[src/rtl/cpu_types_pkg.sv]
// Shared CPU-wide scalar types.
package cpu_types_pkg;

  typedef logic [31:0] word_t;

endpackage

[src/rtl/icache_pkg.sv]
// Types and width helpers for the direct-mapped instruction cache.
package icache_pkg;

  typedef enum logic [0:0] {
    IDLE = 1'b0,
    FILL = 1'b1
  } icache_state_t;

  // Default geometry, also used to size the reference address-field struct.
  localparam int ICACHE_NSETS = 16;
  localparam int ICACHE_WPB   = 2;

  // Word-offset bits inside a block.
  function automatic int woff_w(input int wpb);
    return $clog2(wpb);
  endfunction

  // Set-index bits.
  function automatic int idx_w(input int nsets);
    return $clog2(nsets);
  endfunction

  // Tag bits: whatever is left of the 32-bit byte address.
  function automatic int tag_w(input int nsets, input int wpb);
    return 32 - 2 - woff_w(wpb) - idx_w(nsets);
  endfunction

  // Fill counter bits; a one-word block still needs a 1-bit counter.
  function automatic int cnt_w(input int wpb);
    return (woff_w(wpb) == 0) ? 1 : woff_w(wpb);
  endfunction

  // Address split for the default geometry, MSB first.
  typedef struct packed {
    logic [tag_w(ICACHE_NSETS, ICACHE_WPB)-1:0] tag;
    logic [idx_w(ICACHE_NSETS)-1:0]             idx;
    logic [woff_w(ICACHE_WPB)-1:0]              woff;
    logic [1:0]                                 bytoff;
  } icachef_t;

endpackage

[src/rtl/icache_dm_if.sv]
// Fetch-port and instruction memory-channel signals of the instruction cache.
// slave: the cache. master: the datapath fetch port plus the memory arbiter.
interface icache_dm_if;
  import cpu_types_pkg::*;

  // datapath fetch side
  logic  imemREN;
  word_t imemaddr;
  logic  inval;
  logic  ihit;
  word_t imemload;

  // memory instruction channel
  logic  iREN;
  word_t iaddr;
  word_t iload;
  logic  iwait;

  modport slave (
    input  imemREN, imemaddr, inval, iload, iwait,
    output ihit, imemload, iREN, iaddr
  );

  modport master (
    output imemREN, imemaddr, inval, iload, iwait,
    input  ihit, imemload, iREN, iaddr
  );

endinterface

[src/rtl/icache_dm.sv]
// Direct-mapped, read-only instruction cache with multi-word blocks.
// Hits are combinational; a miss fills the whole block word by word.
module icache_dm
  import cpu_types_pkg::*;
  import icache_pkg::*;
#(
  parameter int NSETS           = ICACHE_NSETS,
  parameter int WORDS_PER_BLOCK = ICACHE_WPB
) (
  input  logic         CLK,
  input  logic         nRST,
  icache_dm_if.slave   cif
);

  localparam int WOFF = woff_w(WORDS_PER_BLOCK);
  localparam int IDX  = idx_w(NSETS);
  localparam int TAGW = tag_w(NSETS, WORDS_PER_BLOCK);
  localparam int CNTW = cnt_w(WORDS_PER_BLOCK);

  localparam logic [CNTW-1:0] LAST_WORD = CNTW'(WORDS_PER_BLOCK - 1);
  localparam logic [CNTW-1:0] WORD_MASK = CNTW'(WORDS_PER_BLOCK - 1);
  localparam word_t           BLK_MASK  = word_t'(WORDS_PER_BLOCK * 4 - 1);

  localparam logic [0:0] ST_IDLE = IDLE;
  localparam logic [0:0] ST_FILL = FILL;

  // controller state
  logic [0:0]      state;
  logic [CNTW-1:0] cnt;
  word_t           miss_addr;

  // storage
  logic [NSETS-1:0] valid;
  logic [TAGW-1:0]  tag_arr  [NSETS];
  word_t            data_arr [NSETS][WORDS_PER_BLOCK];

  // request and fill address fields
  logic [IDX-1:0]  req_idx;
  logic [TAGW-1:0] req_tag;
  logic [CNTW-1:0] req_word;
  logic [IDX-1:0]  fill_idx;
  logic [TAGW-1:0] fill_tag;

  logic lookup_hit;
  logic hit;
  logic miss_start;
  logic word_acc;

  assign req_idx  = IDX'(cif.imemaddr >> (2 + WOFF));
  assign req_tag  = TAGW'(cif.imemaddr >> (2 + WOFF + IDX));
  assign req_word = CNTW'(cif.imemaddr >> 2) & WORD_MASK;
  assign fill_idx = IDX'(miss_addr >> (2 + WOFF));
  assign fill_tag = TAGW'(miss_addr >> (2 + WOFF + IDX));

  assign lookup_hit = valid[req_idx] && (tag_arr[req_idx] == req_tag);

  // inval suppresses both a hit and a new miss in the same cycle.
  assign hit        = nRST && (state == ST_IDLE) && cif.imemREN && lookup_hit && !cif.inval;
  assign miss_start = (state == ST_IDLE) && cif.imemREN && !lookup_hit && !cif.inval;
  assign word_acc   = (state == ST_FILL) && !cif.iwait && !cif.inval;

  // Drive the fetch and memory outputs from the current state.
  always_comb begin
    // NOTE: every output gets a default first so no path leaves it unassigned, which would infer a latch.
    cif.ihit     = 1'b0;
    cif.imemload = '0;
    cif.iREN     = 1'b0;
    cif.iaddr    = '0;
    if (hit) begin
      cif.ihit     = 1'b1;
      cif.imemload = data_arr[req_idx][req_word];
    end
    if (nRST && (state == ST_FILL)) begin
      cif.iREN  = 1'b1;
      cif.iaddr = miss_addr | (word_t'(cnt) << 2);
    end
  end

  // Control state, fill counter and valid bits; reset and inval win over everything.
  always_ff @(posedge CLK) begin
    // NOTE: sequential state uses non-blocking assignments so every flop samples pre-edge values.
    if (!nRST) begin
      state     <= ST_IDLE;
      cnt       <= '0;
      miss_addr <= '0;
      valid     <= '0;
    end else if (cif.inval) begin
      valid <= '0;
      state <= ST_IDLE;
      cnt   <= '0;
    end else begin
      case (state)
        ST_IDLE: begin
          if (miss_start) begin
            miss_addr      <= cif.imemaddr & ~BLK_MASK;
            cnt            <= '0;
            valid[req_idx] <= 1'b0;
            state          <= ST_FILL;
          end
        end
        ST_FILL: begin
          if (!cif.iwait) begin
            if (cnt == LAST_WORD) begin
              valid[fill_idx] <= 1'b1;
              cnt             <= '0;
              state           <= ST_IDLE;
            end else begin
              cnt <= cnt + CNTW'(1);
            end
          end
        end
        default: state <= ST_IDLE;
      endcase
    end
  end

  // Write accepted fill words and, with the last one, the tag.
  always_ff @(posedge CLK) begin
    // NOTE: data and tag arrays are deliberately not reset; the reset valid bits keep stale contents unreachable.
    if (nRST && word_acc) begin
      data_arr[fill_idx][cnt] <= cif.iload;
      if (cnt == LAST_WORD) begin
        tag_arr[fill_idx] <= fill_tag;
      end
    end
  end

endmodule

[src/flat_wrapper.sv]
// flat-port wrapper written by rule: the top's interface ports become plain ports
module icache_dm_flat import cpu_types_pkg::*; import icache_pkg::*;
#(
  parameter int NSETS           = ICACHE_NSETS,
  parameter int WORDS_PER_BLOCK = ICACHE_WPB
)
  (CLK, nRST, cif_imemREN, cif_imemaddr, cif_inval, cif_iload, cif_iwait, cif_ihit, cif_imemload, cif_iREN, cif_iaddr);
  icache_dm_if cif_i ();
  input  logic CLK;
  input  logic nRST;
  input wire logic [$bits(cif_i.imemREN)-1:0] cif_imemREN;
  input wire logic [$bits(cif_i.imemaddr)-1:0] cif_imemaddr;
  input wire logic [$bits(cif_i.inval)-1:0] cif_inval;
  input wire logic [$bits(cif_i.iload)-1:0] cif_iload;
  input wire logic [$bits(cif_i.iwait)-1:0] cif_iwait;
  output wire logic [$bits(cif_i.ihit)-1:0] cif_ihit;
  output wire logic [$bits(cif_i.imemload)-1:0] cif_imemload;
  output wire logic [$bits(cif_i.iREN)-1:0] cif_iREN;
  output wire logic [$bits(cif_i.iaddr)-1:0] cif_iaddr;
  assign cif_i.imemREN = cif_imemREN;
  assign cif_i.imemaddr = cif_imemaddr;
  assign cif_i.inval = cif_inval;
  assign cif_i.iload = cif_iload;
  assign cif_i.iwait = cif_iwait;
  assign cif_ihit = cif_i.ihit;
  assign cif_imemload = cif_i.imemload;
  assign cif_iREN = cif_i.iREN;
  assign cif_iaddr = cif_i.iaddr;
  icache_dm #(.NSETS(NSETS), .WORDS_PER_BLOCK(WORDS_PER_BLOCK)) u_core (.CLK(CLK), .nRST(nRST), .cif(cif_i));
endmodule
[config.mk]
export PLATFORM = asap7
export DESIGN_NAME = icache_dm_flat
export DESIGN_NICKNAME = d
export VERILOG_FILES = /design/src/rtl/cpu_types_pkg.sv /design/src/rtl/icache_pkg.sv /design/src/rtl/icache_dm_if.sv /design/src/rtl/icache_dm.sv /design/src/flat_wrapper.sv
export SDC_FILE = /design/constraint.sdc
export NUM_CORES = 1
export LEC_CHECK = 0
export BUFFER_PORTS_ARGS = -buffer_cell BUFx4_ASAP7_75t_R
export CAP_MARGIN = 20
export CORE_MARGIN = 0.75
export CORE_UTILIZATION = 40
export CORNER = BC
export DETAILED_ROUTE_END_ITERATION = 10
export SYNTH_ARGS = -nofsm -noshare
export SYNTH_HDL_FRONTEND = slang
export SYNTH_SLANG_ARGS = --single-unit
[constraint.sdc]
# times in ps, capacitances in fF
create_clock -name CLK -period 680 [get_ports CLK]
set_clock_uncertainty 15 [all_clocks]
set_input_delay 0 -clock CLK [delete_from_list [all_inputs] [get_ports CLK]]
set_output_delay 0 -clock CLK [all_outputs]
set_load 1 [all_outputs]
# == Yosys cells after proc, flatten, opt, wreduce, memory -nomap -nowiden ==
# Memory sizes are Yosys's and may differ from the RTL's.
# Cells that the tools add are included.
# Widths: inputs -> output; s select.
# op_classes
n_addsub,1
n_lt_le_gt_ge,7
eq_ne,4
mux,32
n_bitwise,9
n_reduce_logical,22
# op_table
cell,count
$mux 32,6
$mux 64,1
$mux 16,3
$demux 32 s1,1
$or 32x3->32,1
$pmux 16 s2,1
$eq 25x25->1,1
$and 16x16->16,1
$not 16->16,1
$or 16x16->16,1
$logic_and 1x1->1,15
$mux 1,15
$lt 4x5->1 const B,2
$demux 1 s4,2
$ge 4x1->1 const B,2
$reduce_and 3->1,2
$bmux 1 s4,1
$ge 2x2->1 const B,2
$ne 2x2->1 const B,2
$not 1->2,2
$pmux 1 s2,2
$logic_not 1->1,3
$not 1->1,3
$lt 2x1->1 const B,1
other kinds (4),4
# totals
reg_bits,47
ram_bits,1424
memories,2
# memory_table
memory,depth,width,rd,rd_ports_with_merged_regs,write_ports,line,rtl
u_core.data_arr,16,64,1,0,1,icache_dm.sv:35,word_t data_arr [NSETS][WORDS_PER_BLOCK];
u_core.tag_arr,16,25,1,0,1,icache_dm.sv:34,logic [TAGW-1:0] tag_arr [NSETS];

# == Longest topological paths before layout ==
# Gate-level depths: netlist of run 1.
# depth
depth_word,8
mapped_depth,15

# == Worst setup path before layout of run 1 ==
# OpenSTA, ideal clock, no wires.
# synth_timing
kind,in2reg
from,input port cif_imemaddr[4]
to,register u_core.valid[8]
setup_ps,9.2
t_arrival_ps,288.2
required_time_ps,655.8
slack_ps,367.7
path_stages,12
path_buffers,4
path_cell_list,BUFx6f -> BUFx6f -> BUFx2 -> OA211x2 -> OR4x1 -> OR3x1 -> OA211x2 -> OA211x2 -> AND5x2 -> BUFx2 -> OR5x1 -> AO32x1
# synth_between
elab_chain_cells,8
elab_cells_between_ends,19
cone_classes,order compare: 2; eq/ne: 2; mux: 6; bitwise: 2; reduce/logical: 6; memory: 1
# synth_rtl
item,line,rtl
from (decl),flat_wrapper.sv:12,input wire logic [$bits(cif_i.imemaddr)-1:0] cif_imemaddr;
"$mem_v2 16x25, or another cell as far along",-,
"$eq 25x25->1, or another cell as far along",icache_dm.sv:55,assign lookup_hit = valid[req_idx] && (tag_arr[req_idx] == req_tag);
$logic_and 1x1->1 / $mux 1 (equally long branches),"icache_dm.sv:55, icache_dm.sv:97",
$logic_not 1->1 / $demux 1 s4 (equally long branches),"icache_dm.sv:59, icache_dm.sv:97",
$logic_and 1x1->1 / $not 16->16 (equally long branches),-,
$logic_and 1x1->1 / $and 16x16->16 (equally long branches),-,
$ne 2x1->1 (no line) / $mux 16 (equally long branches),-,
$reduce_and 3->1 (no line) / $pmux 16 s2 (equally long branches),-,
to (signal assigned),icache_dm.sv:86,valid <= '0;
to (signal assigned),icache_dm.sv:88,valid <= '0;
"to (signal, indexed assignment)",icache_dm.sv:97,valid[req_idx] <= 1'b0;
to (decl),icache_dm.sv:33,logic [NSETS-1:0] valid;
# Parallel ways exist; a longest one is shown, timed or not. The select of a mux whose other input is x is not followed.
# A chain may end at the register's enable or synchronous reset.

# == Worst setup path in the final report of run 1 ==
# layout_timing
from,input port cif_imemaddr[4]
to,output port cif_imemload[12]
# layout_between
elab_chain_cells,6
elab_cells_between_ends,12
cone_classes,eq/ne: 1; mux: 6; reduce/logical: 3; memory: 2
# layout_rtl
item,line,rtl
$mem_v2 16x25 / $bmux 1 s4 (equally long branches),-,
$eq 25x25->1 / $mux 1 (equally long branches),icache_dm.sv:55,
$logic_and 1x1->1,icache_dm.sv:55,
$logic_and 1x1->1 (2 in a row),icache_dm.sv:58,assign hit = nRST && (state == ST_IDLE) && cif.imemREN && lookup_hit && !cif.inval;
$mux 32 *,icache_dm.sv:69,if (hit) begin
to (decl),flat_wrapper.sv:17,output wire logic [$bits(cif_i.imemload)-1:0] cif_imemload;
# Mark *: on every way between the ends. The rest lies on a longest branch, timed or not. The select of a mux whose other input is x is not followed.

==> results of run 1 <==
## flip-flops by register name, indices dropped and copies added (netlist names)
signal / count
u_core.data_arr: 1024
u_core.cnt: 1
u_core.valid: 16
u_core.miss_addr: 29
u_core.state: 1
u_core.tag_arr: 400
## layout make-up
class	count	share of cell area, %
clock buffers	127	4.02
clock inverters	22	0.344
inverters	710	2.92
multi-input cells	5206	46.1
flip-flops and latches	1471	40.1
well taps	557	1.52
tie cells	2	0.00819
repair buffers	609	4.91
## how the worst min path moves through the flow
stage,from,cells after the start,endpoint,slack [ps]
final,cif_iload[29],6,u_core.data_arr[7][29],15
after global routing,nRST,5,u_core.state,10
after CTS,cif_iload[2],7,u_core.data_arr[14][2],0.02
after detailed placement,u_core.valid[12],1,u_core.valid[12],25
after global placement,u_core.valid[12],1,u_core.valid[12],24
after floorplan,cif_iload[10],2,u_core.data_arr[13][10],-0.1
## cell families (layout without fill, tap and decap cells)
| kind of cell | count (synthesis) | after routing |
|---|---|---|
| buf+inv | 1493 | 1468 |
| compound gates | 2611 | 2611 |
| xor+xnor | 27 | 27 |
| other cells | 1 | 2 |
| simple gates | 2568 | 2568 |
| flops | 1471 | 1471 |
## per-layer routing
| layer | GRT usage, % | vias to the layer above |
|---|---|---|
| M1 | - | 27000 |
| M2 | 29.6 | 41800 |
| M3 | 24.9 | 4547 |
| M4 | 1.99 | 384 |
| M5 | 1.61 | 2 |
| M6 | 0 | 0 |
| M7 | 0 | - |
## cells in the mapped netlist, drive strengths merged
cell and count:
AOI21 12, AND4 7, INV 710, AO32 36, XOR2 6, OR5 8
AO33 8, AND3 243, NAND3 1, BUF 783, AND2 167, DFFHQN 1471
OR4 33, AOI22 3, OA211 681, AOI211 8, TIELO 1, XNOR2 21
AO221 8, OAI21 60, OAI22 5, AND5 4, OA21 459, OA33 2
OR3 253, OR2 51, NOR3 6, NOR2 833, AO31 1, AOI221 6
NAND2 962, AO21 1322
## power breakdown
| group | internal [uW] | total [uW] | switching, uW |
|---|---|---|---|
| clock | 1900 | 3150 | 1250 |
| combinational | 310 | 663 | 353 |
| sequential | 3320 | 3360 | 35.7 |
## through the flow
stage               total power, uW  cells  cell area [um^2]  hold WS (ps)
global placement               4080   8167               993          24.4
floorplan                      3990   8172              1010        -0.146
finish                         7170   8704              1070          15.4
global route                   7290   8704              1070          9.75
CTS                            7180   8704              1070        0.0175
detailed placement             4080   8169               994          24.9
## worst reg2reg max path, stage by stage, from the launching register on
cell and delay, ps:
DFFHQNx1 45, NAND2x1 7, OA211x2 36, AOI211x1 15, OR4x1 22, OA21x2 18, OA211x2 20, AND5x1 33
AND5x2 51, NOR2x1 129, OA211x2 72, BUFx2 16
## repair_timing
item	4_1_cts	5_1_grt
hold buffers	386	0
resized for setup	0	0
hold endpoints to repair	1071	0
==> reports/summary.md, run 1 <==
The number of cells traversed by the worst register-to-register path is 11. The library cell occupying the most area in the post-synthesis netlist is DFFHQNx1. The startpoint of the worst setup timing path was cif_imemaddr[4].

For this run, the post-layout net count is 8,149. The wire-length estimate of the detail-placed layout is 15,200 um. Of all nets on the critical path, the largest fanout is 136.

For the worst path setup slack after routing, the log shows 53.1 ps. Summing every instance area after synthesis gives 1010 um^2. Setup violations remaining at the end of the flow were counted as 0. Area overhead of the layout relative to synthesis: 5.74%. The area share of and/or/nand/nor cells after synthesis is 22.4%, and the path length in cells of the critical path is 13. The unique cell type count in the Yosys netlist was 40.

Walking the worst path, the cells encountered are BUFx12 -> BUFx24 -> NAND2x1 -> OA211x2 -> OR3x1 -> AND3x1 -> NOR2x1 -> XOR2x2 -> AND5x1 -> AND5x2 -> AND4x2 -> AND3x4 -> BUFx4. The final reports fail on slew limit. Combinational family with the most area after synthesis: compound AO/OA/AOI/OAI gates. The setup slack of the most critical reg-to-reg path was 189 ps.

The post-synthesis compound-gate area fraction works out to 25.8%. The timing-limited maximum frequency was 1.60 GHz. After detailed routing, the M4 layer carries 2710 um of wire.

The share of the Yosys chip area taken by registers is 42.5%. The count of port buffers added during placement is 130. The routed design uses 13,500 um of M3 wire. Setup repair after global routing left no endpoint under its margin. The combined area of the multi-input logic cells was 493 um^2.

In this run the post-CTS setup repair buffer count came out at 0. The antenna diode count was 0. The slowest cell on the critical path was AND4x2. The first global-routing pass estimated 39,200 um of wire. Adding up every negative setup slack in the final design gives 0 ps. The library cells used most frequently in the layout, excluding fill and tap cells, are DFFHQNx1, AO21x1, NAND2x1. Routability-driven placement finished with a final weighted congestion of 0.572. The run gives 193 as the count of pins over their slew limit.

Pin count of the biggest net entering global routing: 141. After synthesis the netlist holds a flip-flop and latch count of 1,471. For the pin with the worst max-slew slack, the measured transition is 378 ps. Leaving out fill and tap cells, the most frequent cell in the layout is DFFHQNx1.

Counting the buffers created by CTS gives 80. The termination of the worst setup path is cif_imemload[12]. Counting along the longest clock path gives a buffer depth of 3. The first detailed-routing pass took 4 iterations. The total leakage power is 0.740 uW, and the max-capacitance violation count is 0. The number of buffer and inverter stages on the critical path works out to 3. The tools report the number of sinks on the clock net as 1,471. The number of remaining DRC errors is 0, and the standard-cell row count is 185. The core region is 2510 um^2.

After the first detailed-routing iteration, the DRC count stood at 1,848. The H-tree was split into 3 levels. The die height was 51.8 um. For the M2 layer wirelength in the final routing, the log shows 11,000 um. The class of the most critical hold timing path is input port to flip-flop. The count of mapped cells out of synthesis came out at 8,171. STA classifies the critical path endpoint as an output port. For the count of filler cells inserted in the layout, the log shows 12,100. After clock tree synthesis, the clock-pin slew on the worst setup and hold paths is 13 ps.

The ratio of cells with drive above 1 in the final layout is 26.9%. The kind of cell adding the most delay to the critical path was simple AND/OR/NAND/NOR gates. The total die area is 2680 um^2, and the number of hold violations in the final report is 0. The later pin in the worst-skew pair is clocked with a latency of 86 ps. The total power per unit cell area came out at 6710 nW/um^2. Die extent in x: 51.8 um. TritonCTS built the clock tree. The flow ran to the end, but the final reports show violations.

After layout, the worst path uses 92.2% of the clock period. The routed length per placed instance was 3.18 um; the average cell area after synthesis was 0.124 um^2. The detailed router placed 73,700 vias in this run. The logs give 429 um^2 for the sequential cell area and 0 for the remaining number of nets flagged by the antenna check after routing.

After Yosys synthesis, XOR and XNOR cells account for 0.429% of the synthesized area. STA classifies the critical path startpoint as an input port. For the number of global-route vias before repair, the log shows 62,200.

The run gives 12.0% as the total global-route track usage. At the placement stage, the worst setup path has a slack of 140 ps. At the end of the flow the core is filled with cells to 42.6%. The worst setup path is of the input port to output port kind. Summed over all layers, the global routing overflow is 0. The required time reported for the critical path endpoint is 665 ps.

Headroom to the max-slew limit came out at -18.3%. Proportion of netlist area held by the largest area contributor: 42.5%. The routed via count divided by cell count is 8.47. The tools report the beginning of the worst register-to-register path as u_core.tag_arr[2][16]. Data arrives at the worst endpoint at 612 ps.

The share of synthesized cell area in full adder, half adder and majority cells is 0%. The count of yosys warnings during synthesis was 1; the total length of routed wires was 27,700 um. The clock period minus final worst setup slack came out at 627 ps. For this design the top-level I/O count stands at 135. The starting utilization of the core area came out at 40.3%. On the worst path, the slowest cell contributes a delay of 69 ps.

The endpoint identified for the worst register-to-register timing path is u_core.miss_addr[9]. CTS placed an instance of BUFx16f at the clock tree root. IR analysis of the VDD net gives a maximum drop of 0.00306 V.

In the post-synthesis netlist, the biggest area contributors are DFFHQNx1, AO21x1, NAND2x1. The highest metal layer carrying signal wires in the routed design is M6.
Power figures use the tool's default switching activity.
==> run 2: changes to the inputs <==
BUFFER_PORTS_ARGS = -buffer_cell BUFx2_ASAP7_75t_R   (was -buffer_cell BUFx4_ASAP7_75t_R)
SLEW_MARGIN = 25   (was default)
==> reports/summary.md, run 2 (synthesis gave the netlist of run 1 again) <==
The number of non-filler instances in the completed layout was 8,754 (was 8,704). The run gives 2720 um (was 2710 um) as the M4 wire length. The starting utilization of the core area is 40.3% (unchanged).

The logs give 8,204 (was 8,149) for the number of nets in the finished design and 27,400 um (was 27,700 um) for the total length of routed wires. The tools report the number of sinks on the clock net as 1,471 (unchanged). The final-layout setup total negative slack came out at 0 ps (unchanged). The most common cell after layout, fill and taps aside is DFFHQNx1 (unchanged). The tools report the number of remaining DRC errors as 0 (unchanged). The area overhead of the layout relative to synthesis is 5.84% (was 5.74%).

The first-pass GRT wire length is 38,900 um (was 39,200 um). The kind of cell adding the most delay to the critical path was simple AND/OR/NAND/NOR gates (unchanged). Regs by FF count: u_core.data_arr (1024), u_core.tag_arr (400), u_core.miss_addr (29) (unchanged). The clock-pin transition on the worst setup and hold timing paths was 16 ps (was 13 ps); the hold path depth was 7 (was 6). The tools report the pin count of the biggest net entering global routing as 134 (was 141). The post-route fraction of the period consumed by the critical path is 89.1% (was 92.2%).

The antenna diode count was 0 (unchanged). The total leakage power is 0.740 uW (about the same). The count of port buffers added during placement was 130 (unchanged). The total power came out at 7120 uW (was 7170 uW). The run finished with clean final reports. The slowest cell on the critical path was AND4x2 (unchanged). The placer congestion estimate came out at 0.567 (was 0.572). The kind of start point of the critical path was an input port (unchanged). The total of endpoints with negative setup slack in the final report is 0 (unchanged).

Most frequent cells in the layout: DFFHQNx1, AO21x1, NAND2x1 (unchanged). The tools report the total global-route track usage as 11.9% (was 12.0%). The critical-path maximum fanout is 60 (was 136). Class of the most critical hold timing path: input port to flip-flop (unchanged). Number of buffer and inverter stages on the critical path: 4 (was 3). Setup repair after global routing left no endpoint under its margin. The run gives 8,186 (was 8,169) as the number of cells after detailed placement.

The clock latency at the later pin of the worst-skew pair is 87 ps (was 86 ps). The standard-cell row count is 185 (unchanged). The headroom to the max-slew limit came out at 8.62% (was -18.3%). The number of global-route vias before repair was 62,200 (about the same); the M2 layer wirelength in the final routing was 10,900 um (was 11,000 um). Classification of the worst setup path: input port to output port (unchanged).

The run gives 0 (was 193) as the count of pins over their slew limit. Remaining number of nets flagged by the antenna check after routing: 0 (unchanged). Delay of the slowest critical-path stage: 70 ps (was 69 ps). The ratio of cells with drive above 1 in the final layout was 27.3% (was 26.9%); the timing-limited maximum frequency was 1.65 GHz (was 1.60 GHz). The total power per unit cell area works out to 6660 nW/um^2 (was 6710 nW/um^2). The tools report the required time reported for the critical path endpoint as 665 ps (about the same). The clock period minus final worst setup slack was 606 ps (was 627 ps); the number of cells traversed by the worst register-to-register path was 11 (unchanged). The residual overflow from global routing was 0 (unchanged); the actual transition at the worst max-transition pin was 292 ps (was 378 ps). TritonCTS built the clock tree. Routed length per placed instance: 3.14 um (was 3.18 um).

The number of CTS-inserted buffers came out at 79 (was 80). For the max-capacitance violation count, the log shows 0 (unchanged). The M3 wire length was 13,500 um (about the same).

The placed wire-length estimate after detailed placement came out at 15,300 um (was 15,200 um). The run gives 3 (unchanged) as the depth of the CTS H-tree. For the number of primary I/O pins, the log shows 135 (unchanged). The maximum resistive drop on vdd is 0.00317 V (was 0.00306 V). The total die area came out at 2680 um^2 (unchanged). The cell type with the highest occurrence count on the critical path is OA211x2. The register containing the most flip-flops in the final layout is u_core.data_arr (unchanged).

Utilization of the core after routing: 42.6% (about the same). Area of the core: 2510 um^2 (unchanged). The post-placement setup slack is 118 ps (was 140 ps), and the die extent in x is 51.8 um (unchanged). The detailed-routing iteration count for the pre-antenna-repair pass was 5 (was 4); the routed via count divided by cell count was 8.43 (was 8.47). The number of hold violations in the final report was 0 (unchanged).

The top routing layer in use was M7 (was M6). The tools report the data arrival time of the critical path as 591 ps (was 612 ps). The starting DRC count in detailed routing is 1,631 (was 1,848), and the worst path setup slack after routing is 74.2 ps (was 53.1 ps).

The total number of vias is 73,800 (was 73,700). The clock root buffer master was BUFx16f (unchanged). The number of flip-flops in the largest register is 1,024 (unchanged). Die height: 51.8 um (unchanged). The number of buffers on the longest clock path was 3 (unchanged); the path length in cells of the critical path was 14 (was 13). The count of buffers added by post-CTS timing repair for setup came out at 0 (unchanged). The endpoint class of the critical path was an output port (unchanged).

CP Cell Sequence: BUFx8 -> BUFx16f -> BUFx6f -> NAND2x1 -> OA211x2 -> OR3x1 -> AO21x1 -> AO31x2 -> AND5x1 -> OA211x2 -> AND5x2 -> AND4x2 -> AND3x4 -> BUFx2 (was BUFx12 -> BUFx24 -> NAND2x1 -> OA211x2 -> OR3x1 -> AND3x1 -> NOR2x1 -> XOR2x2 -> AND5x1 -> AND5x2 -> AND4x2 -> AND3x4 -> BUFx4).
run 2: changes by cell type in the layout (fill, tap and decap cells not counted), sizes merged:
cell,change
INV,+4
CKINVDC,-1
BUF,+47
run 2: report_power, final:
part | switching (uW) | internal, uW | total [uW]
clock network | 1240 | 1860 | 3100
registers | 35.7 | 3320 | 3360
logic | 354 | 304 | 659
total | 1630 | 5480 | 7120
run 2: final timing paths:
path | start | to | slack, ps
worst max-delay path | cif_imemaddr[4] | cif_imemload[12] | 74
worst min-delay path | cif_iload[21] | u_core.data_arr[15][21] | 13
worst max register to register | u_core.tag_arr[3][21] | u_core.miss_addr[13] | 232
worst min register to register | u_core.miss_addr[22] | u_core.tag_arr[13][15] | 20
run 2: per-stage QoR:
stage / hold WS, ps / instance area [um^2]
final: 12.7 / 1070
after global routing: 8.60 / 1070
after CTS: 0.101 / 1070
after detailed placement: 24.4 / 991
after global placement: 24.4 / 990
after floorplan: -0.146 / 1010
run 2: what timing repair did:
action,4_1_cts,5_1_grt
endpoints found under the hold margin,1071,0
resized for setup,0,0
hold buffers,415,0
run 2: layer usage:
metal	up-vias	track usage (%)
M7	-	0
M6	2	0
M5	4	1.37
M4	311	2.15
M3	4559	24.8
M2	41800	29.1
M1	27100	-
run 2: worst min-delay path, stage by stage:
cell and delay, ps:
BUFx2 11, BUFx2 12, BUFx2 13, BUFx2 12
BUFx2 12, BUFx2 31, AO21x1 27
run 2: area by class of cell:
cell class	count	area, um^2
Fill cell	12100	1440
Multi-Input combinational cell	5206	493
Sequential cell	1471	429
Timing Repair Buffer	665	54.9
Clock buffer	118	41.7
Inverter	710	31.2
Tap cell	557	16.2
Clock inverter	25	3.57
Tie cell	2	0.0875
==> run 3: changes to the inputs <==
ABC_AREA = 1   (was default)
==> reports/summary.md, run 3 <==
The flow ran to the end, and the final reports show no timing, DRC or antenna violations. Number of hold violations in the final report: 0 (unchanged). The unique cell type count in the Yosys netlist was 39 (was 40); the actual transition at the worst max-transition pin was 235 ps (was 292 ps). Number of cells traversed by the worst register-to-register path: 7 (was 11). The tools report the post-placement setup slack as 128 ps (was 118 ps).

The tools report the combinational power share as 9.5% (was 9.3%). The switching part of the total works out to 23.9% (was 23.0%). Timing-limited maximum frequency: 1.84 GHz (was 1.65 GHz).

The beginning of the worst register-to-register path was u_core.state (was u_core.tag_arr[3][21]). Cell with the most instances after synthesis: NOR2x1 (was DFFHQNx1). The logs give 0 (unchanged) for the count of buffers added by post-CTS timing repair for setup and 243 ps (was 232 ps) for the setup slack of the most critical reg-to-reg path. The sequential share of power was 46.5% (was 47.2%). For the maximum resistive drop on vdd, the log shows 0.00328 V (was 0.00317 V).

Post-route fraction of the period consumed by the critical path: 79.7% (was 89.1%). For the total die area, the log shows 2740 um^2 (was 2680 um^2). The number of primary I/O pins is 135 (unchanged). The run gives 0 (unchanged) as the max-capacitance violation count. The total length of routed wires was 25,600 um (was 27,400 um). The number of CTS-inserted buffers was 80 (was 79). For the number of instances resized during post-cts repair, the log shows 0 (unchanged). The number of buffers on the longest clock path was 3 (unchanged).

The run gives 2580 um^2 (was 2510 um^2) as the area of the core. The number of global-route vias before repair was 63,000 (was 62,200). The classification of the worst setup path was input port to output port (unchanged).

Synth top area cells: DFFHQNx1, NOR2x1, AO21x1 (was DFFHQNx1, AO21x1, NAND2x1). The clock period minus final worst setup slack works out to 542 ps (was 606 ps). The routed length per placed instance is 2.81 um (was 3.14 um).

Number of remaining DRC errors: 0 (unchanged). The kind of cell adding the most delay to the critical path is buffers and inverters (was simple AND/OR/NAND/NOR gates). For the worst path setup slack after routing, the log shows 138 ps (was 74.2 ps). Regs by FF count: u_core.data_arr (1024), u_core.tag_arr (400), u_core.miss_addr (29) (unchanged). Count of filler cells inserted in the layout: 12,300 (was 12,100).

The clock network fraction of design power is 44.0% (was 43.6%), and the share of synthesized flip-flops with an asynchronous set or reset is 0% (unchanged). TritonCTS built the clock tree. Synth top cells by count: NOR2x1, AO21x1, DFFHQNx1, INVx1, BUFx2 (was DFFHQNx1, AO21x1, NAND2x1, NOR2x1, BUFx2). The placed wire-length estimate after detailed placement is 14,700 um (was 15,300 um), and the delay of the slowest critical-path stage is 90 ps (was 70 ps). Routed via count divided by cell count: 7.79 (was 8.43). Residual overflow from global routing: 0 (unchanged).

The cell type with the highest occurrence count on the critical path is BUFx2 (was OA211x2). The logs give 0 (unchanged) for the count of pins over their slew limit and 0.569 (was 0.567) for the placer congestion estimate. The detailed-routing iteration count for the pre-antenna-repair pass was 5 (unchanged); the total power per unit cell area was 6400 nW/um^2 (was 6660 nW/um^2). The die height is 52.4 um (was 51.8 um). The endpoint of the worst hold-timing path is u_core.data_arr[14][6] (was u_core.data_arr[15][21]). The library cell occupying the most area in the post-synthesis netlist is DFFHQNx1 (unchanged). The total of endpoints with negative setup slack in the final report was 0 (unchanged). The standard-cell row count was 188 (was 185); the combined area of all synthesized cells was 1040 um^2 (was 1010 um^2).

The logs give 26.4% (was 8.62%) for the headroom to the max-slew limit and 0 ps (unchanged) for the final-layout setup total negative slack. Share of synthesized area occupied by flip-flops and latches: 41.4% (was 42.5%). Starting DRC count in detailed routing: 1,514 (was 1,631). Count of yosys warnings during synthesis: 1 (unchanged).

The kind of start point of the critical path is an input port (unchanged). The total number of vias was 71,100 (was 73,800). The most common cell after layout, fill and taps aside was NOR2x1 (was DFFHQNx1). First-pass GRT wire length: 37,400 um (was 38,900 um). The count of port buffers added during placement is 130 (unchanged), and the die extent in x is 52.4 um (was 51.8 um).

The total leakage power is 0.703 uW (was 0.740 uW), and the number of nets in the finished design is 8,563 (was 8,204). The pin count of the biggest net entering global routing came out at 131 (was 134). The slowest cell on the critical path is INVx2 (was AND4x2). CP Cell Sequence: BUFx2 -> BUFx2 -> BUFx2 -> BUFx2 -> NOR2x2 -> INVx2 -> AOI21x1 -> NOR2x1 -> NAND2x1 -> XOR2x1 -> NOR2x1 -> AND3x1 -> NAND2x1 -> NOR2x1 -> NAND3x2 -> BUFx3 -> NOR2x1 -> BUFx2 (was BUFx8 -> BUFx16f -> BUFx6f -> NAND2x1 -> OA211x2 -> OR3x1 -> AO21x1 -> AO31x2 -> AND5x1 -> OA211x2 -> AND5x2 -> AND4x2 -> AND3x4 -> BUFx2).

Register containing the most flip-flops in the final layout: u_core.data_arr (unchanged). The antenna diode count is 0 (unchanged), and the switching power is 1700 uW (was 1630 uW). Startpoint of the tightest hold check path: cif_iload[6] (was cif_iload[21]). The path length in cells of the critical path works out to 18 (was 14).

The tools report the number of sinks on the clock net as 1,471 (unchanged). Average cell area after synthesis: 0.124 um^2 (about the same). The cell internal power dissipation came out at 5410 uW (was 5480 uW).

The critical-path maximum fanout was 29 (was 60); the hold path depth was 8 (was 7). The data arrival time of the critical path is 527 ps (was 591 ps). Class of the most critical hold timing path: input port to flip-flop (unchanged). The clock latency at the later pin of the worst-skew pair came out at 86 ps (was 87 ps).

Setup repair after global routing left no endpoint under its margin. The number of flip-flops in the largest register is 1,024 (unchanged). The required time reported for the critical path endpoint is 665 ps (about the same), and the number of buffer and inverter stages on the critical path is 7 (was 4). The area overhead of the layout relative to synthesis is 7.36% (was 5.84%), and the depth of the CTS H-tree is 3 (unchanged). Ratio of cells with drive above 1 in the final layout: 14.0% (was 27.3%). The commonest register cell after synthesis is DFFHQNx1 (unchanged). For the remaining number of nets flagged by the antenna check after routing, the log shows 0 (unchanged). The destination of the worst register-to-register timing path was u_core.data_arr[15][7] (was u_core.miss_addr[13]).

The total global-route track usage came out at 11.0% (was 11.9%). The number of flip-flops and latches in the synthesized netlist was 1,471 (unchanged); the clock-pin transition on the worst setup and hold timing paths was 16 ps (about the same). The proportion of netlist area held by the largest area contributor works out to 41.4% (was 42.5%). The starting utilization of the core area was 40.1% (was 40.3%). Most frequent cells in the layout: NOR2x1, AO21x1, DFFHQNx1 (was DFFHQNx1, AO21x1, NAND2x1).

The count of mapped cells out of synthesis is 8,316 (was 8,171). The clock root buffer master was BUFx16f (unchanged). The endpoint class of the critical path is an output port (unchanged).
-- run 3: changes by cell type after synthesis, sizes merged, moves of 202 or more --
cell,change
NOR2,+1167
NAND2,-729
OA211,-681
OA21,-364
INV,+332
OR3,-253
AO22,+241
OAI21,+221
AOI21,+202
-- run 3: per-layer routing --
layer / GRT usage [%] / routed length (um)
M2: 26.4 / 10300
M3: 23.5 / 12800
M4: 1.91 / 2170
M5: 1.26 / 369
M6: 0 / 0
M7: 0 / 0
-- run 3: logic make-up (layout without fill, tap and decap cells) --
| logic type | after synthesis | count (layout) | synth area share (%) |
|---|---|---|---|
| compound gates | 2694 | 2694 | 27.4 |
| simple gates | 2389 | 2389 | 20.9 |
| buf+inv | 1750 | 1993 | 10.1 |
| flops | 1471 | 1471 | 41.4 |
| xor+xnor | 11 | 11 | 0.172 |
| other cells | 1 | 2 | 0.00423 |
-- run 3: power by group through the flow --
| stage | Sequential, uW | Clock, uW | Combinational, uW |
|---|---|---|---|
| 2_1_floorplan | 3420 | 0 | 526 |
| 3_3_place_gp | 3420 | 0 | 606 |
| 3_5_place_dp | 3420 | 0 | 607 |
| 4_1_cts | 3310 | 3150 | 673 |
| 5_1_grt | 3300 | 3240 | 706 |
| 6_report | 3310 | 3130 | 680 |
-- run 3: timing repair --
item	CTS	global route
endpoints found under the hold margin	1066	0
hold buffers	533	0
endpoints found under the setup margin	0	0
-- run 3: worst max path at each step --
stage / endpoint / slack (ps) / start
6_report: cif_imemload[2] / 138 / cif_imemaddr[5]
5_1_grt: cif_imemload[2] / 127 / cif_imemaddr[6]
4_1_cts: cif_imemload[2] / 153 / cif_imemaddr[6]
3_5_place_dp: u_core.data_arr[0][50] / 128 / nRST
3_3_place_gp: u_core.data_arr[0][44] / 123 / nRST
2_1_floorplan: u_core.state / 411 / cif_imemaddr[5]
-- run 3: stage by stage --
| step | cell area [um^2] | utilization (%) | total power (uW) | cells | hold slack, ps |
|---|---|---|---|---|---|
| floorplan | 1040 | - | 3950 | 8317 | -10.6 |
| global placement | 1020 | 39.4 | 4030 | 8413 | 5.87 |
| detailed placement | 1020 | 39.5 | 4030 | 8418 | 5.83 |
| CTS | 1100 | 42.8 | 7130 | 9099 | 0.0469 |
| global route | 1110 | 43.1 | 7250 | 9126 | 9.17 |
| finish | 1110 | 43.1 | 7120 | 9126 | 16.5 |
-- run 3: area by class of cell --
cell class | count | area [um^2] | area share [%]
Sequential cell | 1471 | 429 | 38.6
Timing Repair Buffer | 803 | 69.4 | 6.24
Tie cell | 2 | 0.0875 | 0.00787
Tap cell | 566 | 16.5 | 1.49
Multi-Input combinational cell | 5094 | 504 | 45.3
Inverter | 1042 | 46.0 | 4.14
Clock inverter | 26 | 4.56 | 0.411
Clock buffer | 122 | 41.9 | 3.77
-- run 3: worst min-delay path: cells and delay by family --
family	cells	cell delay, ps
AO/OA/AOI/OAI	1	21
buffers and inverters	7	102
